## src/rtl/fila_drain_tx.sv

```systemverilog
// fila_drain_tx: drains the byte queue one entry at a time and retransmits
// each byte as an MSB-first serial frame on clk_1MHz.
// Optional feature macro: DRAIN_PARITY_EN (adds an even-parity bit per frame).
module fila_drain_tx #(
    parameter int DEQ_HOLD   = 100,
    parameter int BIT_DIV    = 10,
    parameter int GAP_CYCLES = 200
) (
    input  logic       clk_1MHz,
    input  logic       reset,
    input  logic       tx_en,
    input  logic [7:0] fila_len_in,
    input  logic [7:0] fila_data_in,
    output logic       dequeue_out,
    output logic       ser_out,
    output logic       ser_valid,
    output logic       busy,
    output logic [7:0] sent_count
);

`ifdef DRAIN_PARITY_EN
    typedef enum logic [2:0] {IDLE, DEQ, SHIFT, PARITY, GAP} state_t;
`else
    typedef enum logic [2:0] {IDLE, DEQ, SHIFT, GAP} state_t;
`endif

    state_t      r_state, w_state_nx;
    logic [15:0] r_cnt,   w_cnt_nx;
    logic [2:0]  r_bit,   w_bit_nx;
    logic [7:0]  r_shift, w_shift_nx;
    logic [7:0]  r_sent,  w_sent_nx;
    logic        w_ser_nx;
    logic        r_deq, r_ser, r_valid, r_busy;
`ifdef DRAIN_PARITY_EN
    logic        r_par, w_par_nx;
`endif

    // Next-state, counters and next output values; outputs are registered below.
    always_comb begin
        w_state_nx = r_state;
        w_cnt_nx   = r_cnt;
        w_bit_nx   = r_bit;
        w_shift_nx = r_shift;
        w_sent_nx  = r_sent;
        w_ser_nx   = 1'b0;
`ifdef DRAIN_PARITY_EN
        w_par_nx   = r_par;
`endif
        case (r_state)
            IDLE: begin
                if (tx_en && (fila_len_in != 8'd0)) begin
                    w_state_nx = DEQ;
                    w_cnt_nx   = 16'd0;
                    w_shift_nx = fila_data_in;
`ifdef DRAIN_PARITY_EN
                    w_par_nx   = ^fila_data_in;
`endif
                end
            end
            DEQ: begin
                if (r_cnt == 16'(DEQ_HOLD - 1)) begin
                    w_state_nx = SHIFT;
                    w_cnt_nx   = 16'd0;
                    w_bit_nx   = 3'd0;
                    w_ser_nx   = r_shift[7];
                end else begin
                    w_cnt_nx   = r_cnt + 16'd1;
                end
            end
            SHIFT: begin
                w_ser_nx = r_shift[7];
                if (r_cnt == 16'(BIT_DIV - 1)) begin
                    w_cnt_nx = 16'd0;
                    if (r_bit == 3'd7) begin
`ifdef DRAIN_PARITY_EN
                        w_state_nx = PARITY;
                        w_ser_nx   = r_par;
`else
                        w_state_nx = GAP;
                        w_ser_nx   = 1'b0;
`endif
                    end else begin
                        w_bit_nx   = r_bit + 3'd1;
                        w_shift_nx = {r_shift[6:0], 1'b0};
                        w_ser_nx   = r_shift[6];
                    end
                end else begin
                    w_cnt_nx = r_cnt + 16'd1;
                end
            end
`ifdef DRAIN_PARITY_EN
            PARITY: begin
                w_ser_nx = r_par;
                if (r_cnt == 16'(BIT_DIV - 1)) begin
                    w_state_nx = GAP;
                    w_cnt_nx   = 16'd0;
                    w_ser_nx   = 1'b0;
                end else begin
                    w_cnt_nx   = r_cnt + 16'd1;
                end
            end
`endif
            GAP: begin
                if (r_cnt == 16'(GAP_CYCLES - 1)) begin
                    w_state_nx = IDLE;
                    w_cnt_nx   = 16'd0;
                    w_sent_nx  = r_sent + 8'd1;
                end else begin
                    w_cnt_nx   = r_cnt + 16'd1;
                end
            end
            default: w_state_nx = IDLE;
        endcase
    end

    // State, datapath and registered outputs; reset drops everything at once.
    always_ff @(posedge clk_1MHz or posedge reset) begin
        if (reset) begin
            r_state <= IDLE;
            r_cnt   <= 16'd0;
            r_bit   <= 3'd0;
            r_shift <= 8'd0;
            r_sent  <= 8'd0;
            r_deq   <= 1'b0;
            r_ser   <= 1'b0;
            r_valid <= 1'b0;
            r_busy  <= 1'b0;
`ifdef DRAIN_PARITY_EN
            r_par   <= 1'b0;
`endif
        end else begin
            r_state <= w_state_nx;
            r_cnt   <= w_cnt_nx;
            r_bit   <= w_bit_nx;
            r_shift <= w_shift_nx;
            r_sent  <= w_sent_nx;
            r_deq   <= (w_state_nx == DEQ);
            r_ser   <= w_ser_nx;
`ifdef DRAIN_PARITY_EN
            r_valid <= (w_state_nx == SHIFT) || (w_state_nx == PARITY);
            r_par   <= w_par_nx;
`else
            r_valid <= (w_state_nx == SHIFT);
`endif
            r_busy  <= (w_state_nx != IDLE);
        end
    end

    assign dequeue_out = r_deq;
    assign ser_out     = r_ser;
    assign ser_valid   = r_valid;
    assign busy        = r_busy;
    assign sent_count  = r_sent;

endmodule
```

## config.mk

```make
export PLATFORM = asap7
export DESIGN_NAME = fila_drain_tx
export DESIGN_NICKNAME = d
export VERILOG_FILES = /design/src/rtl/fila_drain_tx.sv
export SDC_FILE = /design/constraint.sdc
export NUM_CORES = 1
export LEC_CHECK = 0
export BUFFER_PORTS_ARGS = -buffer_cell BUFx4_ASAP7_75t_R
export CORE_UTILIZATION = 58
export CORNER = TC
export DETAILED_ROUTE_END_ITERATION = 10
export HOLD_SLACK_MARGIN = 3.0
export PLACE_DENSITY = 0.82
export SLEW_MARGIN = 20
export SYNTH_ARGS = -nofsm -noshare
export SYNTH_HDL_FRONTEND = slang
export SYNTH_SLANG_ARGS = --single-unit
```

## constraint.sdc

```tcl
# times in ps, capacitances in fF
create_clock -name clk_1MHz -period 380 [get_ports clk_1MHz]
set_input_delay 76 -clock clk_1MHz [delete_from_list [all_inputs] [get_ports clk_1MHz]]
set_output_delay 76 -clock clk_1MHz [all_outputs]
set_load 5 [all_outputs]
```

==> impl_metrics.yaml, run 1 <==
cts:
  clock_path_buffers: 2
  cts_tree: "done"
  clk_pin_slew_ps: 37
  hold_buffers: 0
  htreeDepth: 2
  cts_buffers: 5
  cts_resized: 0
  postCtsSetupBuffers: 0
  cts_root_buffer: "BUFx2"
  clock_sinks: 41
  insertion_delay_ps: 55
floorplan:
  dieArea_sq_um: 93.1
  start_util_pct: 58.9
  row_count: 28
  die_w_microns: 9.65
  io_pins: 31
  die_h_microns: 9.65
  fp.coreArea_sq_um: 57.6
timing:
  finalCriticalPeriod_ps: 344
  fin_skew_ps: 6.00
  fin_hold_ws_ps: 48.2
  tns_ps: 0
  period_share_pct: 90.6
  setup_viol: 0
  rsz0062_at_grt: "false"
  slew-limit-headroom_pct: 62.3
  max_freq_mhz: 2910
  drv_slew: 0
  finalHoldViolCount: 0
  worst_pin_slew_ps: 121
logic_synthesis:
  async_flop_share_pct: 100
  syn_inst: 233
  netlist_area_sq_um: 33.9
  syn_avg_cell_area_sq_um: 0.146
  synthFlopType: "DFFASRHQNx1"
  synth.ff_latch_count: 41
  synth.distinct_cells: 32
  yosysSeqAreaShare_pct: 45.8
  yosysWarnings: 1
setup_path:
  crit_type: "flip-flop to flip-flop"
  worstSetupEndpointType: "flip-flop"
  cp.required_ps: 430
  arrival_ps: 394
  crit_fanout: 16
  cp-start-kind: "flip-flop"
finish:
  area_delta_synth_final_pct: 20.0
  n_antenna_cell: 0
  final_cell_mix: "41 x DFFASRHQNx1, 41 x TIEHIx1, 30 x BUFx4"
  final_util_pct: 70.7
  drive_above_1_share_pct: 25.5
  fin_nets: 325
routing:
  postRouteAntennaNets: 0
  drt_iter0_drc: 46
  vias: 2468
  wl_microns: 577
  drt-wirelength-per-cell_microns: 1.59
  dr.pass1.iters: 2
  drc_errors: 0
  viasPerCell: 6.82
flow_run:
  maxCapViolCount: 0
pwr:
  ir_worst_vdd_uv: 1680
  power_density_nw_per_um2: 6470
  leakagePower_nw: 30.6
global_routing:
  grt_pass1_vias: 2191
  grt_first_pass_wirelength_microns: 967
  overflow: 0
  grt_max_degree: 42
  track_usage_pct: 8.21
placement:
  place_hpwl_microns: 432
  port_buffers: 30
  gp_congestion: 0.551
worst_hold_path:
  worstHoldPathType: "input port to flip-flop"
run_status:
  status: "complete, no violations"
-- path summary, 6_finish.rpt --
check,start,endpoint,slack [ps],depth (start not counted)
worst max-delay path,r_cnt[9],r_cnt[13],36,5
max in group asynchronous,reset,r_cnt[12],281,3
worst min-delay path,fila_data_in[0],r_shift[0],48,2
worst min register to register,r_shift[3],r_shift[3],55,1
min in group asynchronous,reset,busy,63,3
worst max register to register,r_cnt[9],r_cnt[13],36,5
-- critical path, cell delays in order (launching register included) --
cell         delay (ps)
DFFASRHQNx1          81
AND4x1               45
AND5x1               47
AOI211x1             26
OR4x1                77
OA211x2              62
-- power breakdown --
group	switching [W]	internal [W]	leakage (nW)
Sequential	0.0000165	0.000111	6.48
Clock	0.0000407	0.0000255	0.725
Combinational	0.0000348	0.0000351	23.4
Total	0.0000920	0.000172	30.6
-- state kept, by name (all words and copies together) (netlist names) --
| name | cells |
|---|---|
| busy | 1 |
| dequeue_out | 1 |
| r_bit | 3 |
| r_cnt | 16 |
| r_shift | 8 |
| r_state | 2 |
| sent_count | 8 |
| ser_out | 1 |
| ser_valid | 1 |
-- cells in the mapped netlist (all sizes together), types with 2 or more instances --
cell type	number	share of area, %
AND3	8	2.1
NAND2	17	4.4
INV	28	3.6
AND4	13	3.9
NOR2	9	2.3
DFFASRHQN	41	46
OAI22	3	1.3
AO21	7	1.8
OR2	6	1.6
AOI211	2	1.0
AOI21	10	3.4
BUF	11	2.7
AND5	3	1.0
OA211	8	2.8
OR3	20	5.2
OR4	11	3.4
OR5	2	0.69
OAI21	11	3.8
XNOR2	10	4.8
OA21	2	0.60
AND2	6	1.5
-- metal layers --
layer  part of all wire [%]  routed length [microns]  vias up  global-route usage, %
M7                        0                        0        -                      0
M6                        0                        0        0                      0
M5                      4.3                       25        0                   2.89
M4                       11                       65       27                   2.40
M3                       49                      283      202                   15.7
M2                       35                      202     1326                   19.4
M1                        -                        -      913                      -
-- metrics by stage --
stage	total power, W	instances	worst slack, ps	instance area, sq um
finish	0.000264	362	35.8	40.7
global route	0.000272	362	22.7	40.7
CTS	0.000264	362	36.8	40.7
detailed placement	0.000200	355	44.3	40.1
global placement	0.000200	355	48.1	40.1
floorplan	0.000186	273	57.3	35.7
-- cells by family after synthesis --
family          share of synthesized area, %
compound gates                          16.4
xor+xnor                                4.81
buf+inv                                 6.27
flops                                   45.8
other cells                            0.129
simple gates                            26.6
-- cell type report --
cell class / instances / area [sq um]
Fill cell: 304 / 16.8
Multi-Input combinational cell: 152 / 16.2
Sequential cell: 41 / 15.5
Timing Repair Buffer: 37 / 3.67
Tie cell: 41 / 1.79
Tap cell: 56 / 1.63
Inverter: 28 / 1.22
Clock buffer: 6 / 0.569
Clock inverter: 1 / 0.0729
Note: power is estimated with default switching activity, not from simulation.
==> inputs of run 2 (changes only) <==
CELL_PAD_IN_SITES_DETAIL_PLACEMENT = 0   (was unset)
CELL_PAD_IN_SITES_GLOBAL_PLACEMENT = 1   (was unset)
CORE_UTILIZATION = 47   (was 58)
==> run 2 against run 1 <==
Against the previous run: register-to-register slack hardly changed; combinational power hardly changed; global-route usage is 1.4 points lower; setup slack better by 0.79 ps; final cell count is 2.5% higher; hold slack worse by 2.8 ps; count of clock-buffer cells in the layout stayed put.
==> impl_metrics.yaml, run 2 (synthesized netlist as in run 1, its figures left out) <==
timing:
  tns_ps: 0
  finalCriticalPeriod_ps: 343
  slew-limit-headroom_pct: 61.3
  rsz0062_at_grt: "false"
  period_share_pct: 90.4
  max_freq_mhz: 2910
  drv_slew: 0
  finalHoldViolCount: 0
  fin_skew_ps: 5.40
  setup_viol: 0
  worst_pin_slew_ps: 124
floorplan:
  die_w_microns: 10.5
  die_h_microns: 10.5
  start_util_pct: 48.1
  io_pins: 31
  dieArea_sq_um: 110
  row_count: 31
  fp.coreArea_sq_um: 70.5
setup_path:
  r2r-end: "r_cnt[9]"
  worstSetupEndpointType: "flip-flop"
  path_cells: "OR3x2, OR3x1, OA31x2, OR4x1, OA211x2"
  crit_family: "simple AND/OR/NAND/NOR gates"
  cp_slowest_stage_delay_ps: 80
  r2r_start: "r_cnt[2]"
  r2r_cells: 5
  path_buf_inv: 0
  crit_type: "flip-flop to flip-flop"
  cp.required_ps: 430
  arrival_ps: 393
  cp-start-kind: "flip-flop"
  crit_slowest_cell: "DFFASRHQNx1"
  r2r_slack_ps: 37
  crit_fanout: 16
pwr:
  ir_worst_vdd_uv: 1810
  leakagePower_nw: 31.0
  power_density_nw_per_um2: 6470
  total_power_w: 0.000266
routing:
  dr.pass1.iters: 2
  wl_microns: 592
  vias: 2349
  viasPerCell: 6.33
  drt-wirelength-per-cell_microns: 1.60
  drt_iter0_drc: 87
  postRouteAntennaNets: 0
  drc_errors: 0
global_routing:
  grt_use_m4_pct: 1.91
  grt_pass1_vias: 2232
  use_m3_pct: 13.7
  busiest_layer: "M2"
  overflow: 0
  grt_first_pass_wirelength_microns: 983
  grtUsagem2_pct: 15.6
  track_usage_pct: 6.82
  grt_max_degree: 42
cts:
  cts_tree: "done"
  cts_buffers: 5
  hold_buffers: 0
  clk_pin_slew_ps: 38
  postCtsSetupBuffers: 0
  htreeDepth: 2
  insertion_delay_ps: 55
  clock_sinks: 41
  cts_root_buffer: "BUFx2"
  cts_resized: 0
  clock_path_buffers: 2
worst_hold_path:
  worstHoldPathType: "input port to flip-flop"
  hold_depth: 2
  min-delay-start: "fila_data_in[0]"
  hold_end: "r_shift[0]"
run_status:
  status: "complete, no violations"
finish:
  ff_latch_area_sq_um: 15.5
  fin_nets: 327
  drive_above_1_share_pct: 26.2
  final_cell_mix: "41 x DFFASRHQNx1, 41 x TIEHIx1, 30 x BUFx4"
  top_register: "r_cnt"
  multi_input_area_sq_um: 16.2
  n_antenna_cell: 0
  area_delta_synth_final_pct: 21.3
  largest_register_ffs: 16
  nFillCells: 396
flow_run:
  maxCapViolCount: 0
placement:
  port_buffers: 30
  place_hpwl_microns: 449
  gp_congestion: 0.526
## run 2: changes by cell type in the layout (fill, tap and decap cells not counted), sizes merged
cell,change
BUF,+2
INV,+1
## run 2: worst max path at each step
stage,start,endpoint,slack (ps),cells past startpoint
floorplan,r_cnt[1],sent_count[7],57,6
global placement,fila_len_in[7],r_cnt[8],46,6
detailed placement,r_cnt[2],r_cnt[11],46,5
CTS,r_cnt[2],r_cnt[5],38,5
global route,r_cnt[10],r_cnt[11],28,5
finish,r_cnt[2],r_cnt[9],37,5
## run 2: metal layers
| metal | up-vias | wire length [microns] |
|---|---|---|
| M7 | - | 0 |
| M2 | 1302 | 239 |
| M4 | 26 | 33 |
| M6 | 0 | 0 |
| M5 | 0 | 24 |
| M3 | 103 | 295 |
| M1 | 918 | - |
## run 2: layout make-up
type                    instances  area share (%)
clock buffers                   6            1.38
clock inverters                 2           0.354
inverters                      28            2.98
multi-input cells             152            39.4
flip-flops and latches         41            37.8
well taps                      62            4.39
tie cells                      41            4.36
repair buffers                 39            9.36
## run 2: through the flow
| step | instance area [sq um] | cells | setup slack [ps] | hold slack, ps | util [%] |
|---|---|---|---|---|---|
| after detailed placement | 40.4 | 363 | 45.7 | 57.3 | 57.3 |
| final | 41.1 | 371 | 36.6 | 45.4 | 58.4 |
| after CTS | 41.1 | 371 | 37.9 | 44.7 | 58.4 |
| after floorplan | 35.7 | 273 | 57.3 | 55.2 | - |
| after global placement | 40.4 | 363 | 45.7 | 56.8 | 57.3 |
| after global routing | 41.1 | 371 | 28.5 | 42.5 | 58.4 |
## run 2: power breakdown
| group | total (W) | internal [W] | switching, W |
|---|---|---|---|
| clock network | 0.0000691 | 0.0000266 | 0.0000425 |
| registers | 0.000128 | 0.000111 | 0.0000166 |
| logic | 0.0000697 | 0.0000351 | 0.0000346 |
| total | 0.000266 | 0.000173 | 0.0000937 |
==> inputs of run 3 (changes only) <==
CORE_MARGIN = 1   (was unset)
PLACE_DENSITY = 0.85   (was 0.82)
==> run 3 against run 2 <==
Against the previous run: sequential share of layout area rose by 0.11 points; critical path depth did not move; combinational power barely moved; maximum frequency rose by 1.0%; non-clock buffer count fell by 1; power fell by 0.88%; die area did not move; count of clock-buffer cells in the layout fell by 1; core utilization fell by 0.17 points; wire length fell by 4.2%.
==> impl_metrics.yaml, run 3 (synthesized netlist as in run 1, its figures left out) <==
setup_path:
  r2r_slack_ps: 40
  path_buf_inv: 0
  cp-start-kind: "flip-flop"
  crit_family: "simple AND/OR/NAND/NOR gates"
  r2r-end: "r_cnt[13]"
  crit_fanout: 16
  path_cells: "OR3x2, OR3x1, OA31x2, OR4x1, OA211x2"
  worstSetupEndpointType: "flip-flop"
  r2r_cells: 5
  arrival_ps: 394
  r2r_start: "r_cnt[2]"
  crit_slowest_cell: "DFFASRHQNx1"
  cp.required_ps: 435
  cp_slowest_stage_delay_ps: 79
  crit_type: "flip-flop to flip-flop"
placement:
  place_hpwl_microns: 426
  pre_cts_ws_ps: 45.3
  port_buffers: 30
  gp_congestion: 0.544
floorplan:
  fp.coreArea_sq_um: 70.5
  start_util_pct: 48.1
  row_count: 31
  die_h_microns: 10.5
  die_w_microns: 10.5
  dieArea_sq_um: 110
  io_pins: 31
timing:
  rsz0062_at_grt: "false"
  period_share_pct: 89.4
  finalCriticalPeriod_ps: 340
  worst_pin_slew_ps: 122
  setup_viol: 0
  worst_slack_ps: 40.2
  fin_skew_ps: 7.13
  finalHoldViolCount: 0
  tns_ps: 0
  drv_slew: 0
  max_freq_mhz: 2940
  slew-limit-headroom_pct: 61.8
  fin_hold_ws_ps: 42.8
routing:
  postRouteAntennaNets: 0
  wl_microns: 567
  drt-wirelength-per-cell_microns: 1.53
  vias: 2364
  dr.pass1.iters: 3
  viasPerCell: 6.39
  drt_iter0_drc: 114
  drc_errors: 0
cts:
  htreeDepth: 2
  insertion_delay_ps: 57
  cts_buffers: 5
  cts_tree: "done"
  hold_buffers: 0
  clk_pin_slew_ps: 41
  clock_path_buffers: 2
  cts_root_buffer: "BUFx2"
  cts_resized: 0
  clock_sinks: 41
  postCtsSetupBuffers: 0
global_routing:
  grt_pass1_vias: 2222
  overflow: 0
  grt_first_pass_wirelength_microns: 976
  grt_max_degree: 42
  track_usage_pct: 6.74
finish:
  drive_above_1_share_pct: 26.0
  area_delta_synth_final_pct: 20.9
  top_register: "r_cnt"
  final_cell_mix: "41 x DFFASRHQNx1, 41 x TIEHIx1, 30 x BUFx4"
  n_antenna_cell: 0
  largest_register_ffs: 16
  fin_nets: 326
  final_util_pct: 58.2
worst_hold_path:
  worstHoldPathType: "input port to flip-flop"
  hold_end: "r_shift[0]"
  min-delay-start: "fila_data_in[0]"
  hold_depth: 2
run_status:
  status: "complete, no violations"
pwr:
  ir_worst_vdd_uv: 1610
  leakagePower_nw: 30.8
  power_density_nw_per_um2: 6430
flow_run:
  maxCapViolCount: 0
==> run 3: changes by cell type in the layout (fill, tap and decap cells not counted) <==
cell    before  now
BUFx3        9    8
INVx6        0    2
BUFx10       1    0
INVx4        0    1
INVx3        2    0
==> run 3: worst max-delay path by stage <==
| stage | from | to | slack (ps) | depth (start not counted) |
|---|---|---|---|---|
| floorplan | r_cnt[1] | sent_count[7] | 57 | 6 |
| global placement | r_cnt[2] | r_cnt[13] | 47 | 5 |
| detailed placement | r_cnt[2] | r_cnt[11] | 45 | 5 |
| CTS | r_cnt[2] | r_cnt[13] | 40 | 5 |
| global route | r_cnt[0] | r_cnt[13] | 30 | 5 |
| finish | r_cnt[2] | r_cnt[13] | 40 | 5 |
==> run 3: worst register-to-register path, stage delays in order (launching register included) <==
cell,delay [ps]
DFFASRHQNx1,79
OR3x2,50
OR3x1,40
OA31x2,30
OR4x1,75
OA211x2,65
==> run 3: final cells by class <==
class,count,area [sq um]
fillers,402,29.5
multi-input cells,152,16.2
flip-flops and latches,41,15.5
repair buffers,38,3.76
well taps,62,1.81
tie cells,41,1.79
inverters,28,1.22
clock buffers,5,0.365
clock inverters,3,0.321
==> run 3: metrics by stage <==
| stage | area [sq um] | total power (W) | instances |
|---|---|---|---|
| 2_1_floorplan | 35.7 | 0.000186 | 273 |
| 3_3_place_gp | 40.3 | 0.000200 | 362 |
| 3_5_place_dp | 40.3 | 0.000201 | 362 |
| 4_1_cts | 41.0 | 0.000266 | 370 |
| 5_1_grt | 41.0 | 0.000275 | 370 |
| 6_report | 41.0 | 0.000264 | 370 |
==> run 3: metal layers <==
metal  up-vias  GRT usage [%]  routed length [microns]
M1         917              -                        -
M2        1302           15.9                      223
M3         126           13.0                      280
M4          19           2.39                       48
M5           0           1.68                       15
M6           0              0                        0
M7           -              0                        0
==> run 3: where the power goes <==
group          leakage [nW]  switching [W]  total (W)  internal (W)
registers              6.48      0.0000164   0.000127      0.000111
clock network         0.750      0.0000486  0.0000672     0.0000186
logic                  23.6      0.0000345  0.0000696     0.0000350
total                  30.8      0.0000995   0.000264      0.000164
